`src/rtl/branch_resolve_unit_pkg.sv`:
```
// rtl/branch_resolve_unit_pkg.sv - shared types and constants for the branch resolve unit
//
// Purpose: the in-flight queue entry layout, the recovery state encoding and
// the PC width used by branch_resolve_unit and bru_pred_fifo.
// Ports: none (package).

package branch_resolve_unit_pkg;

  localparam int PC_W = 32;

  typedef enum logic {
    NORMAL  = 1'b0,
    RECOVER = 1'b1
  } bru_state_e;

  typedef struct packed {
    logic            pred;
    logic [PC_W-1:0] pcplus4;
    logic [PC_W-1:0] target;
  } bru_entry_t;

endpackage

```
`src/rtl/bru_pred_fifo.sv`:
```
// rtl/bru_pred_fifo.sv - circular buffer holding in-flight branch predictions
//
// Purpose: DEPTH-entry FIFO of bru_entry_t with a synchronous clear.
// Ports:
//   Clock, Reset     rising-edge clock, synchronous active-high reset
//   i_push, i_wdata  write request and entry (ignored when full)
//   i_pop            read request (ignored when empty)
//   i_clear          empty the queue; wins over push and pop
//   o_rdata          head entry (valid when !o_empty)
//   o_full, o_empty  occupancy flags
//   o_count          occupancy, 0..DEPTH

import branch_resolve_unit_pkg::*;

module bru_pred_fifo #(
  parameter int DEPTH = 4
) (
  input  logic                   Clock,
  input  logic                   Reset,
  input  logic                   i_push,
  input  logic                   i_pop,
  input  logic                   i_clear,
  input  bru_entry_t             i_wdata,
  output bru_entry_t             o_rdata,
  output logic                   o_full,
  output logic                   o_empty,
  output logic [$clog2(DEPTH):0] o_count
);

  localparam int AW = $clog2(DEPTH);

  bru_entry_t    r_mem [DEPTH];
  logic [AW-1:0] r_wptr;
  logic [AW-1:0] r_rptr;
  logic [AW:0]   r_count;

  logic w_do_push;
  logic w_do_pop;

  assign o_full    = (r_count == (AW+1)'(DEPTH));
  assign o_empty   = (r_count == '0);
  assign o_count   = r_count;
  assign o_rdata   = r_mem[r_rptr];
  assign w_do_push = i_push && !o_full;
  assign w_do_pop  = i_pop && !o_empty;

  // Storage carries no reset; occupancy alone decides what is valid.
  always_ff @(posedge Clock) begin
    if (w_do_push) begin
      r_mem[r_wptr] <= i_wdata;
    end
  end

  // Pointers wrap for free because DEPTH is a power of two.
  always_ff @(posedge Clock) begin
    if (Reset || i_clear) begin
      r_wptr  <= '0;
      r_rptr  <= '0;
      r_count <= '0;
    end else begin
      if (w_do_push) begin
        r_wptr <= r_wptr + AW'(1);
      end
      if (w_do_pop) begin
        r_rptr <= r_rptr + AW'(1);
      end
      if (w_do_push && !w_do_pop) begin
        r_count <= r_count + (AW+1)'(1);
      end else if (w_do_pop && !w_do_push) begin
        r_count <= r_count - (AW+1)'(1);
      end
    end
  end

endmodule

```
`src/rtl/branch_resolve_unit.sv`:
```
// rtl/branch_resolve_unit.sv - resolves predicted branches in EX and raises mispredict flushes
//
// Purpose: queues each ID-stage prediction, checks it against the EX outcome,
// flushes with a corrected PC on mismatch, trains the predictor and keeps
// accuracy statistics.
// Ports:
//   Clock, Reset                    rising-edge clock, synchronous active-high reset
//   Stall                           pipeline hold, blocks queue push and pop
//   BranchInstructExists_ID         branch in ID; Prediction_ID, PCPlus4_ID, BranchTarget_ID describe it
//   BranchInstructExists_EX         branch resolving in EX; BranchTaken_EX is its outcome
//   Flush, RedirectPC               mispredict flush and corrected fetch PC
//   UpdateValid, UpdateTaken        predictor training strobe and outcome
//   BranchCount, MispredictCount    saturating statistics
//   Overflow, Underflow             sticky queue error flags

import branch_resolve_unit_pkg::*;

module branch_resolve_unit #(
  parameter int DEPTH        = 4,
  parameter int FLUSH_CYCLES = 2,
  parameter int CW           = 16
) (
  input  logic            Clock,
  input  logic            Reset,
  input  logic            Stall,
  input  logic            BranchInstructExists_ID,
  input  logic            Prediction_ID,
  input  logic [PC_W-1:0] PCPlus4_ID,
  input  logic [PC_W-1:0] BranchTarget_ID,
  input  logic            BranchInstructExists_EX,
  input  logic            BranchTaken_EX,
  output logic            Flush,
  output logic [PC_W-1:0] RedirectPC,
  output logic            UpdateValid,
  output logic            UpdateTaken,
  output logic [CW-1:0]   BranchCount,
  output logic [CW-1:0]   MispredictCount,
  output logic            Overflow,
  output logic            Underflow
);

  localparam int AW  = $clog2(DEPTH);
  localparam int FCW = (FLUSH_CYCLES > 1) ? $clog2(FLUSH_CYCLES) : 1;

  bru_state_e       r_state;
  bru_state_e       w_state_nxt;
  logic [FCW-1:0]   r_cnt;
  logic [FCW-1:0]   w_cnt_nxt;

  logic [PC_W-1:0]  r_redirect_pc;
  logic             r_update_valid;
  logic             r_update_taken;
  logic [CW-1:0]    r_branch_count;
  logic [CW-1:0]    r_mispredict_count;
  logic             r_overflow;
  logic             r_underflow;

  bru_entry_t       w_wdata;
  bru_entry_t       w_head;
  logic             w_q_full;
  logic             w_q_empty;
  logic [AW:0]      w_q_count;

  logic             w_push_req;
  logic             w_resolve;
  logic             w_head_pred;
  logic             w_mismatch;
  logic             w_flush_start;
  logic             w_overflow_evt;
  logic             w_underflow_evt;

  assign w_wdata    = '{pred: Prediction_ID, pcplus4: PCPlus4_ID, target: BranchTarget_ID};
  assign w_push_req = !Stall && BranchInstructExists_ID && (r_state == NORMAL);
  assign w_resolve  = !Stall && BranchInstructExists_EX;

  // An empty queue has no prediction to offer, so it counts as not-taken.
  assign w_head_pred     = w_q_empty ? 1'b0 : w_head.pred;
  assign w_mismatch      = w_resolve && (w_head_pred != BranchTaken_EX);
  assign w_flush_start   = w_mismatch && !w_q_empty && (r_state == NORMAL);
  assign w_overflow_evt  = w_push_req && w_q_full;
  // During RECOVER the queue was just cleared on purpose, so that is not an underflow.
  assign w_underflow_evt = w_resolve && (w_q_count == '0) && (r_state == NORMAL);

  bru_pred_fifo #(
    .DEPTH (DEPTH)
  ) u_fifo (
    .Clock   (Clock),
    .Reset   (Reset),
    .i_push  (w_push_req),
    .i_pop   (w_resolve),
    .i_clear (w_flush_start),
    .i_wdata (w_wdata),
    .o_rdata (w_head),
    .o_full  (w_q_full),
    .o_empty (w_q_empty),
    .o_count (w_q_count)
  );

  always_ff @(posedge Clock) begin
    if (Reset) begin
      r_state <= NORMAL;
      r_cnt   <= '0;
    end else begin
      r_state <= w_state_nxt;
      r_cnt   <= w_cnt_nxt;
    end
  end

  // The recovery countdown freezes under Stall so the flush outlasts the hold.
  always_comb begin
    w_state_nxt = r_state;
    w_cnt_nxt   = r_cnt;
    Flush       = 1'b0;
    case (r_state)
      NORMAL: begin
        if (w_flush_start) begin
          w_state_nxt = RECOVER;
          w_cnt_nxt   = FCW'(FLUSH_CYCLES - 1);
        end
      end
      RECOVER: begin
        Flush = 1'b1;
        if (!Stall) begin
          if (r_cnt == '0) begin
            w_state_nxt = NORMAL;
          end else begin
            w_cnt_nxt = r_cnt - FCW'(1);
          end
        end
      end
      default: begin
        w_state_nxt = NORMAL;
        w_cnt_nxt   = '0;
      end
    endcase
  end

  always_ff @(posedge Clock) begin
    if (Reset) begin
      r_redirect_pc      <= '0;
      r_update_valid     <= 1'b0;
      r_update_taken     <= 1'b0;
      r_branch_count     <= '0;
      r_mispredict_count <= '0;
      r_overflow         <= 1'b0;
      r_underflow        <= 1'b0;
    end else begin
      r_update_valid <= w_resolve;
      r_update_taken <= w_resolve && BranchTaken_EX;
      if (w_resolve && (r_branch_count != '1)) begin
        r_branch_count <= r_branch_count + CW'(1);
      end
      if (w_mismatch && (r_mispredict_count != '1)) begin
        r_mispredict_count <= r_mispredict_count + CW'(1);
      end
      if (w_flush_start) begin
        r_redirect_pc <= BranchTaken_EX ? w_head.target : w_head.pcplus4;
      end
      if (w_overflow_evt) begin
        r_overflow <= 1'b1;
      end
      if (w_underflow_evt) begin
        r_underflow <= 1'b1;
      end
    end
  end

  assign RedirectPC      = r_redirect_pc;
  assign UpdateValid     = r_update_valid;
  assign UpdateTaken     = r_update_taken;
  assign BranchCount     = r_branch_count;
  assign MispredictCount = r_mispredict_count;
  assign Overflow        = r_overflow;
  assign Underflow       = r_underflow;

endmodule

```
`config.mk`:
```
export PLATFORM = ihp-sg13g2
export DESIGN_NAME = branch_resolve_unit
export DESIGN_NICKNAME = d
export VERILOG_FILES = /design/src/rtl/branch_resolve_unit_pkg.sv /design/src/rtl/bru_pred_fifo.sv /design/src/rtl/branch_resolve_unit.sv
export SDC_FILE = /design/constraint.sdc
export NUM_CORES = 1
export LEC_CHECK = 0
export BUFFER_PORTS_ARGS = -buffer_cell sg13g2_buf_2
export CAP_MARGIN = 20
export CORE_MARGIN = 30
export CORE_UTILIZATION = 40
export DETAILED_ROUTE_END_ITERATION = 10
export HOLD_SLACK_MARGIN = 0.06
export SYNTH_ARGS = -nofsm -noshare
export SYNTH_HDL_FRONTEND = slang
export SYNTH_SLANG_ARGS = --single-unit
```
`constraint.sdc`:
```
create_clock -name Clock -period 3 [get_ports Clock]
set_input_delay 0 -clock Clock [delete_from_list [all_inputs] [get_ports Clock]]
set_output_delay 0 -clock Clock [all_outputs]
set_load 0.005 [all_outputs]
```
==> summary.md, run 1 <==
| Metric | Value |
|---|---|
| Min cycle time layout | roughly 1.9 ns |
| Vias/cell | 5.60 |
| Worst setup margin | 1.11 ns |
| N_diodes | 0 |
| Post-Syn Area | between 20000 and 30000 µm² |
| Crit share post-route | 63.1% |
| Avg Inst Size Synth | 25.7 µm² |
| Setup Fix Bufs, Post-CTS | 0 |
| Required @ worst endpoint | 3.21 ns |
| Die area | approximately 110000 µm² |
| Drt pass-1 iters | 4 |
| Fmax | 528 MHz |
| Post-synthesis mux area share | 28.3% |
| RSZ-0062 raised after global routing | no |
| H-tree depth | 3 |
| # hold bufs at CTS | between 60 and 70 |
| Largest cells by area after synthesis | dfrbpq_1 59%, mux2_1 19%, mux4_1 8.9%, nor2_1 2.6%, nor3_1 1.6% |
| 1st-iter DRT viols | 323 |
| Max-Cap Viols | 0 |
| Data arrival, critical path | 2.10 ns |
| Rows | a little under 70 |
| Final RePlAce weighted congestion | slightly above 0.5 |
| Xor/xnor share of the synthesized area | less than 1% |
| Min-delay worst type | primary input to register |
| Sw Pwr | 1.97 mW |
| Clock Skews | 0.0113 ns |
| Pin count of the biggest net entering global routing | 9 |
| CP Max Fanout | 8 |
| Root Driver | buf_8 |
| Crit Path Class | register to register |
| Vias in the first global route | 10500 |
| Skew-Pair Late Insertion Delay | 0.33 ns |
| # Taps | 0 |
| Core Region | 68900 µm² |
| Largest family of logic cells by synthesized area | multiplexers |
| Height of the die | 324 µm |
| Hold_ws | around 0.2 ns |
| Endpoints failing hold | 0 |
| Pwr dens | 353 nW/µm² |
| Dpl hpwl | about 39 mm |
| Clock sinks | about 340 |
| Sw Share | between 10% and 20% |
| Post-synth top area share | 59.4% |
| Seq pwr share | 59.8% |
| Port Buffers | 139 |
| Initial antenna violation count | 0 |
| Int Power | approximately 10 mW |
| Final setup fails | 0 |
| Worst setup SP type | register |
| Number of nets with antenna violations after routing | 0 |
| Via count | 9561 |
| Io pins | 140 |
| Top cell type by total area after synthesis | dfrbpq_1 |
| Post-synthesis compound-gate area fraction | 1.33% |
| Starting Density | 40.6% |
| Pre-CTS setup slack | ~1.1 ns |
| DR DRC count | 0 |
| Combinational Power Share | about 8.7% |
| Clock buffer depth | 3 |
| Simple-Gate Fraction of Synth Area | a little over 7% |
| Layout net count | 1774 |
| Die X | 324 µm |
| Post-CTS Resized | 0 |
| Slew margin rel. | about three quarters |
| Clock power share | 31.5% |
| Multi-input gate area | approximately 10000 µm² |
| Setup TNS | 0 ns |
| Cells after Synth | 1089 |
| Storage cell area | approximately 17000 µm² |
| Share of layout cells above drive strength 1 | 12.2% |
| LEAKAGE | 2350 nW |
| Pins Over Slew Limit | 0 |
| Area growth from synthesis to layout | 25.9% |
| Non-filler instance count after layout | 1707 |
| Seq/Total Area, Yosys | 59.4% |
| Flops & latches, synth | 339 |
| Post-synth cell types | 33 |
| Max-fanout violation count | 0 |
| Cts bufs inserted | 52 |
| Critical path capture point type | register |
| Maximum vdd drop | 0.00709 V |
| Total wire length | 50.8 mm |
| Fillers | 3654 |
| First-pass GRT wire length | between 70 and 80 mm |
| CTS tree | done |
| Outcome | finished clean |
| GR Overflow Total | 0 |
| Worst-Margin Slew | about 0.67 ns |
| Placed insts | 1580 |
| Routed len/inst | 29.7 µm |
| Clk pin slew, worst setup/hold paths | 0.03 ns |
| GRT Util Overall | slightly above 6% |
| Syn. warnings | 1 |
| Most frequent cells in the layout | 339 x dfrbpq_1, 339 x tiehi, 299 x mux2_1 |
-- worst paths after layout --
kind                   from                  to  slack, ns  cells past startpoint
max                 r_state  u_fifo.r_mem[2][5]       1.11                      6
min          BranchTaken_EX       RedirectPC[3]       0.20                      5
max reg2reg         r_state  u_fifo.r_mem[2][5]       1.11                      6
min reg2reg   RedirectPC[2]       RedirectPC[2]       0.31                      2
-- cells by family after synthesis --
kind of cell,count (synthesis)
buf+inv,101
xor+xnor,11
compound gates,37
simple gates,236
flops,339
other cells,1
mux,364
-- critical path: stages (launching register included) --
cell and delay (ns):
dfrbpq_1 0.25, nor2_2 0.09, and2_1 0.17, nand4_1 0.58
buf_2 0.28, buf_1 0.23, mux2_1 0.19
-- registers in the layout (all words and copies together) (netlist names), 2 cells and up, named ones only --
name	flops
u_fifo.r_wptr	2
u_fifo.o_count	3
MispredictCount	16
RedirectPC	32
u_fifo.r_rptr	2
BranchCount	16
u_fifo.r_mem	260
-- power groups by stage --
stage               combinational (mW)  sequential [mW]  clock, mW
finish                            1.08             7.42       3.92
CTS                               1.09             7.44       3.97
global route                      1.18             7.49       4.13
detailed placement                1.02             7.48          0
global placement                  1.00             7.47          0
floorplan                        0.838             7.36          0
-- Yosys cell counts --
| library cell | count |
|---|---|
| buf_1 | 37 |
| mux4_1 | 65 |
| or3_1 | 3 |
| or4_1 | 2 |
| a21o_1 | 7 |
| a21oi_1 | 18 |
| mux2_1 | 299 |
| xor2_1 | 2 |
| inv_1 | 22 |
| nand3b_1 | 2 |
| nor2_1 | 101 |
| nor4_2 | 1 |
| nor2_2 | 1 |
| o21ai_1 | 10 |
| tiehi | 1 |
| a221oi_1 | 2 |
| nand2_1 | 16 |
| nor2b_1 | 9 |
| nand2b_1 | 1 |
| and3_1 | 5 |
| xnor2_1 | 9 |
| nor3_1 | 49 |
| nand4_1 | 7 |
| or2_1 | 2 |
| and4_1 | 1 |
| buf_8 | 1 |
| nand3_1 | 22 |
| and2_1 | 8 |
| nor3_2 | 2 |
| nor4_1 | 4 |
| buf_4 | 14 |
| dfrbpq_1 | 339 |
| buf_2 | 27 |
-- per-stage QoR --
stage | power, mW | util [%] | cell area [µm²]
2_1_floorplan | 8.20 | - | 30400
3_3_place_gp | 8.47 | 45.9 | 31600
3_5_place_dp | 8.50 | 45.9 | 31600
4_1_cts | 12.5 | 51.1 | 35200
5_1_grt | 12.8 | 51.1 | 35200
6_report | 12.4 | 51.1 | 35200
-- cell type report --
cell class	instances	share of cell area, %
Sequential cell	339	47.2
Multi-Input combinational cell	648	29.8
Timing Repair Buffer	301	8.75
Tie cell	339	7.00
Clock buffer	58	6.92
Inverter	22	0.341
-- metal layers --
metal | routed length, µm | track usage (%) | vias up
Metal1 | - | - | 5162
Metal2 | 26600 | 14.6 | 4320
Metal3 | 23600 | 10.6 | 77
Metal4 | 519 | 0 | 2
Metal5 | 1 | 0 | -
No activity file was read; power rests on OpenSTA's default activity.
==> inputs of run 2 (changes only) <==
==> constraint.sdc (replaced) <==
create_clock -name Clock -period 1.9 [get_ports Clock]
set_input_delay 0 -clock Clock [delete_from_list [all_inputs] [get_ports Clock]]
set_output_delay 0 -clock Clock [all_outputs]
set_load 0.005 [all_outputs]
==> summary.md, run 2 (same netlist as run 1, synthesis figures left out) <==
| Metric | Value |
|---|---|
| Outcome | finished clean |
| Core Region | 68900 µm² (unchanged) |
| Post-CTS Resized | 0 (unchanged) |
| Worst-Margin Slew | 0.429 ns (-0.237 ns) |
| Area growth from synthesis to layout | 26.3% |
| Routed len/inst | 29.5 µm (-0.86%) |
| Crit Path Class | register to register |
| Via count | 9376 (-1.9%) |
| DR DRC count | 0 (unchanged) |
| Final RePlAce weighted congestion | 0.509 (-0.22%) |
| Drt pass-1 iters | 4 (unchanged) |
| Starting Density | 40.6% (unchanged) |
| Number of nets with antenna violations after routing | 0 (unchanged) |
| Final setup fails | 0 (unchanged) |
| N_diodes | 0 (unchanged) |
| Io pins | 140 (unchanged) |
| RSZ-0062 raised after global routing | no |
| CP Max Fanout | 8 (unchanged) |
| Total wire length | 50.6 mm (-0.34%) |
| Skew-Pair Late Insertion Delay | 0.33 ns (about the same) |
| Fmax | 609 MHz (+15%) |
| Pwr dens | 556 nW/µm² (+57%) |
| Placed insts | 1588 (+0.51%) |
| Fillers | 3630 (-0.66%) |
| Die area | 105000 µm² (unchanged) |
| Worst reg2reg path depth | 7 (+1) |
| Total power | 19.6 mW (+58%) |
| Max FFs per register | 260 (unchanged) |
| Max-fanout violation count | 0 (unchanged) |
| Hold Crit Depth | 3 (-2) |
| GRT Util Overall | 6.27% (+0.065 points) |
| Required @ worst endpoint | 2.09 ns (-1.12 ns) |
| H-tree depth | 3 (unchanged) |
| Port Buffers | 139 (unchanged) |
| # Taps | 0 (unchanged) |
| Setup TNS | 0 ns (unchanged) |
| Pre-CTS setup slack | 0.223 ns (-0.859 ns) |
| Final design utilization | 51.3% (+0.20 points) |
| Max-Cap Viols | 0 (unchanged) |
| Min cycle time layout | 1.64 ns (-0.251 ns) |
| Clock Skews | 0.00612 ns (-0.00522 ns) |
| Crit share post-route | 86.4% (+23 points) |
| Clock buffer depth | 3 (unchanged) |
| GR Overflow Total | 0 (unchanged) |
| Pins Over Slew Limit | 0 (unchanged) |
| 1st-iter DRT viols | 373 (+15%) |
| LEAKAGE | 2350 nW (about the same) |
| Worst setup SP type | register |
| Clk pin slew, worst setup/hold paths | 0.03 ns (about the same) |
| Vias/cell | 5.46 (-2.4%) |
| Clock sinks | 339 (unchanged) |
| Endpoints failing hold | 0 (unchanged) |
| Cts bufs inserted | 52 (unchanged) |
| CTS tree | done |
| Slew margin rel. | 82.9% (+9.4 points) |
| Non-filler instance count after layout | 1716 (+0.53%) |
| Worst setup margin | 0.259 ns (-0.849 ns) |
| First-pass GRT wire length | 77.8 mm (+0.64%) |
| Critical path capture point type | register |
| Most frequent cells in the layout | 339 x dfrbpq_1, 339 x tiehi, 299 x mux2_1 |
| R2r setup slk | 0.26 ns (-0.85 ns) |
| Min-delay worst type | primary input to register |
| Dpl hpwl | 38.7 mm (-0.87%) |
| Layout net count | 1783 (+0.51%) |
| Vias in the first global route | 10600 (+1.0%) |
| Pin count of the biggest net entering global routing | 9 (unchanged) |
| Share of layout cells above drive strength 1 | 13.1% (+0.87 points) |
| Maximum vdd drop | 0.00420 V (-41%) |
| Rows | 69 (unchanged) |
| Die X | 324 µm (unchanged) |
| Height of the die | 324 µm (unchanged) |
| Data arrival, critical path | 1.84 ns (-0.26 ns) |
| Top reg by flops | u_fifo.r_mem |
| Root Driver | buf_8 |
| Initial antenna violation count | 0 (unchanged) |
## run 2: per-layer routing
layer   vias up  track usage, %  wire [µm]
Metal1     5179               -          -
Metal2     4161            15.2      27900
Metal3       36            10.4      22600
Metal4        0               0        137
Metal5        -               0          0
## run 2: worst paths after layout
kind | startpoint | to
setup / recovery | register | RedirectPC[14]
hold / removal | Reset | MispredictCount[15]
setup reg to reg | register | RedirectPC[14]
hold reg to reg | r_cnt | r_cnt
## run 2: report_power, final
part	internal, mW	switching [mW]
registers	11.3	0.421
clock network	4.07	2.11
logic	1.15	0.569
total	16.5	3.10
## run 2: final cells by class
type	instances	area [µm²]	area share, %
Timing Repair Buffer	310	3210	9.10
Clock buffer	58	2430	6.90
Tie cell	339	2460	6.97
Inverter	22	120	0.339
Sequential cell	339	16600	47.0
Multi-Input combinational cell	648	10500	29.6
## run 2: worst max-delay path, cell delays in order (launching register included)
cell,delay [ns]
dfrbpq_1,0.23
mux4_1,0.30
xnor2_1,0.14
nor3_2,0.15
buf_1,0.22
buf_1,0.22
nor2_1,0.14
nor3_1,0.11
## run 2: stage by stage
stage          hold WS [ns]  area, µm²
5_1_grt               0.206      35300
4_1_cts               0.209      35300
3_5_place_dp          0.211      31700
6_report              0.232      35300
3_3_place_gp          0.209      31700
2_1_floorplan         0.129      30400
## run 2: timing repair
action	in CTS	in global routing
endpoints found under the setup margin	0	0
hold buffers	70	0
hold endpoints to repair	278	0
setup buffers	0	0
==> inputs of run 3 (changes only) <==
--- a/config.mk
+++ b/config.mk
@@ -11,6 +11,7 @@
 export CORE_UTILIZATION = 40
 export DETAILED_ROUTE_END_ITERATION = 10
 export HOLD_SLACK_MARGIN = 0.06
+export PLACE_DENSITY_LB_ADDON = 0.3
 export SYNTH_ARGS = -nofsm -noshare
 export SYNTH_HDL_FRONTEND = slang
 export SYNTH_SLANG_ARGS = --single-unit
==> summary.md, run 3 (same netlist as run 1, synthesis figures left out) <==
| Metric | Value |
|---|---|
| Outcome | finished clean |
| Post-CTS Resized | 0 (unchanged) |
| Data arrival, critical path | 1.83 ns (about the same) |
| Total wire length | 51.3 mm (+1.3%) |
| First-pass GRT wire length | 78.1 mm (+0.42%) |
| Skew-Pair Late Insertion Delay | 0.33 ns (about the same) |
| Setup Fix Bufs, Post-CTS | 0 (unchanged) |
| Critical path capture point type | register |
| Min-delay worst type | primary input to register |
| Pins Over Slew Limit | 0 (unchanged) |
| Routed Metal2 length | 28.2 mm (+1.1%) |
| Fmax | 606 MHz (-0.44%) |
| Cts bufs inserted | 52 (unchanged) |
| Clock sinks | 339 (unchanged) |
| Area growth from synthesis to layout | 26.5% |
| CTS tree | done |
| Top reg by flops | u_fifo.r_mem |
| Maximum vdd drop | 0.00717 V (+71%) |
| Dpl hpwl | 38.8 mm (about the same) |
| Crit share post-route | 86.8% (+0.39 points) |
| Layout net count | 1783 (unchanged) |
| Max stage delay on crit path | 0.31 ns (about the same) |
| Clock buffer depth | 3 (unchanged) |
| Combinational Power Share | 8.7% (about the same) |
| Most used cell, CP | buf_1 |
| Via count | 9539 (+1.7%) |
| Routed len/inst | 29.9 µm (+1.3%) |
| Starting Density | 40.6% (unchanged) |
| Int Power | 16.5 mW (about the same) |
| Sw Share | 15.8% (about the same) |
| Crit Path Class | register to register |
| Slew margin rel. | 83.1% (+0.26 points) |
| LEAKAGE | 2350 nW (-0.14%) |
| CP Max Fanout | 8 (unchanged) |
| Max-Cap Viols | 0 (unchanged) |
| H-tree depth | 3 (unchanged) |
| DR WL Metal4 | 292 µm (+110%) |
| Die area | 105000 µm² (unchanged) |
| Height of the die | 324 µm (unchanged) |
| Vias in the first global route | 10600 (-0.64%) |
| Clock Skews | 0.0124 ns (+0.00632 ns) |
| Metal3 wire length | 22.7 mm (+0.78%) |
| Seq pwr share | 59.7% (about the same) |
| Share of layout cells above drive strength 1 | 13.2% (+0.12 points) |
| Vias/cell | 5.56 (+1.7%) |
| Post-DP Area | 31800 µm² (+0.15%) |
| Clock power share | 31.6% (about the same) |
| RSZ-0062 raised after global routing | no |
| Port Buffers | 139 (unchanged) |
| Worst setup margin | 0.251 ns (-0.00732 ns) |
| Worst-Margin Slew | 0.423 ns (-0.00654 ns) |
| Final RePlAce weighted congestion | 0.514 (+0.80%) |
| Final setup fails | 0 (unchanged) |
| Min cycle time layout | 1.65 ns (+0.00732 ns) |
| Fillers | 3632 (+0.055%) |
| Core Region | 68900 µm² (unchanged) |
| Pre-CTS setup slack | 0.241 ns (+0.0182 ns) |
| GRT Util Overall | 6.28% (+0.0071 points) |
| GR Overflow Total | 0 (unchanged) |
| Rows | 69 (unchanged) |
| Sw Pwr | 3.09 mW (about the same) |
| Final Instance Area | 35300 µm² (+0.13%) |
| DR DRC count | 0 (unchanged) |
| Die X | 324 µm (unchanged) |
| Root Driver | buf_8 |
| Pwr dens | 555 nW/µm² (-0.13%) |
| Most frequent cells in the layout | 339 x dfrbpq_1, 339 x tiehi, 299 x mux2_1 |
| Worst setup SP type | register |
| Endpoints failing hold | 0 (unchanged) |
| Setup TNS | 0 ns (unchanged) |
| Io pins | 140 (unchanged) |
| 1st-iter DRT viols | 341 (-8.6%) |
| Clk pin slew, worst setup/hold paths | 0.03 ns (about the same) |
| Initial antenna violation count | 0 (unchanged) |
| # Taps | 0 (unchanged) |
| Required @ worst endpoint | 2.08 ns (about the same) |
| Pin count of the biggest net entering global routing | 9 (unchanged) |
| Number of nets with antenna violations after routing | 0 (unchanged) |
| CP max stage cell | or3_1 |
| Max-fanout violation count | 0 (unchanged) |
| Max FFs per register | 260 (unchanged) |
| N_diodes | 0 (unchanged) |
| Worst-path cell chain | mux4_1, xnor2_1, or3_1, buf_1, buf_1, nor2_1, nor3_1 |
| Drt pass-1 iters | 4 (unchanged) |
==> run 3: changes by cell type in the layout (fill, tap and decap cells not counted) <==
cell   delta
buf_2     -1
buf_8     +3
buf_1     -2
==> run 3: critical path: cells and delay by family (launching register included) <==
kind,cells,cell delay (ns)
xor+xnor,1,0.13
buf+inv,2,0.37
flops,1,0.21
mux,1,0.29
simple gates,3,0.50
==> run 3: path summary, 6_finish.rpt <==
path,start,endpoint,slack (ns),cells past startpoint
max,register,RedirectPC[23],0.25,7
min,Reset,RedirectPC[6],0.25,3
max reg2reg,register,RedirectPC[23],0.25,7
min reg2reg,RedirectPC[1],RedirectPC[1],0.31,2
==> run 3: metrics by stage <==
| step | hold WS, ns | power, mW | utilization, % | cells |
|---|---|---|---|---|
| finish | 0.245 | 19.6 | 51.3 | 1716 |
| CTS | 0.216 | 19.7 | 51.3 | 1716 |
| floorplan | 0.129 | 12.9 | - | 1427 |
| global route | 0.220 | 20.2 | 51.3 | 1716 |
| detailed placement | 0.213 | 13.4 | 46.1 | 1588 |
| global placement | 0.210 | 13.4 | 46.1 | 1588 |
==> run 3: cell type report <==
type | count | area (µm²) | share of cell area, %
Sequential cell | 339 | 16600 | 47.0
Timing Repair Buffer | 310 | 3260 | 9.22
Inverter | 22 | 120 | 0.339
Multi-Input combinational cell | 648 | 10500 | 29.6
Clock buffer | 58 | 2430 | 6.89
Tie cell | 339 | 2460 | 6.96
==> run 3: per-layer routing <==
layer / global-route usage, % / vias up / share of wire, %
Metal1: - / 5174 / -
Metal5: 0 / - / 0.0078
Metal4: 0 / 3 / 0.57
Metal3: 10.3 / 70 / 44
Metal2: 15.3 / 4292 / 55
==> run 3: power by group through the flow <==
stage / sequential, mW / combinational [mW] / clock [mW]
2_1_floorplan: 11.6 / 1.32 / 0
6_report: 11.7 / 1.71 / 6.19
5_1_grt: 11.8 / 1.87 / 6.52
3_3_place_gp: 11.8 / 1.58 / 0
3_5_place_dp: 11.8 / 1.61 / 0
4_1_cts: 11.7 / 1.72 / 6.27
==> run 3: repair_timing <==
item	CTS	global route
hold endpoints to repair	276	0
setup endpoints to repair	0	0
hold buffers	70	0
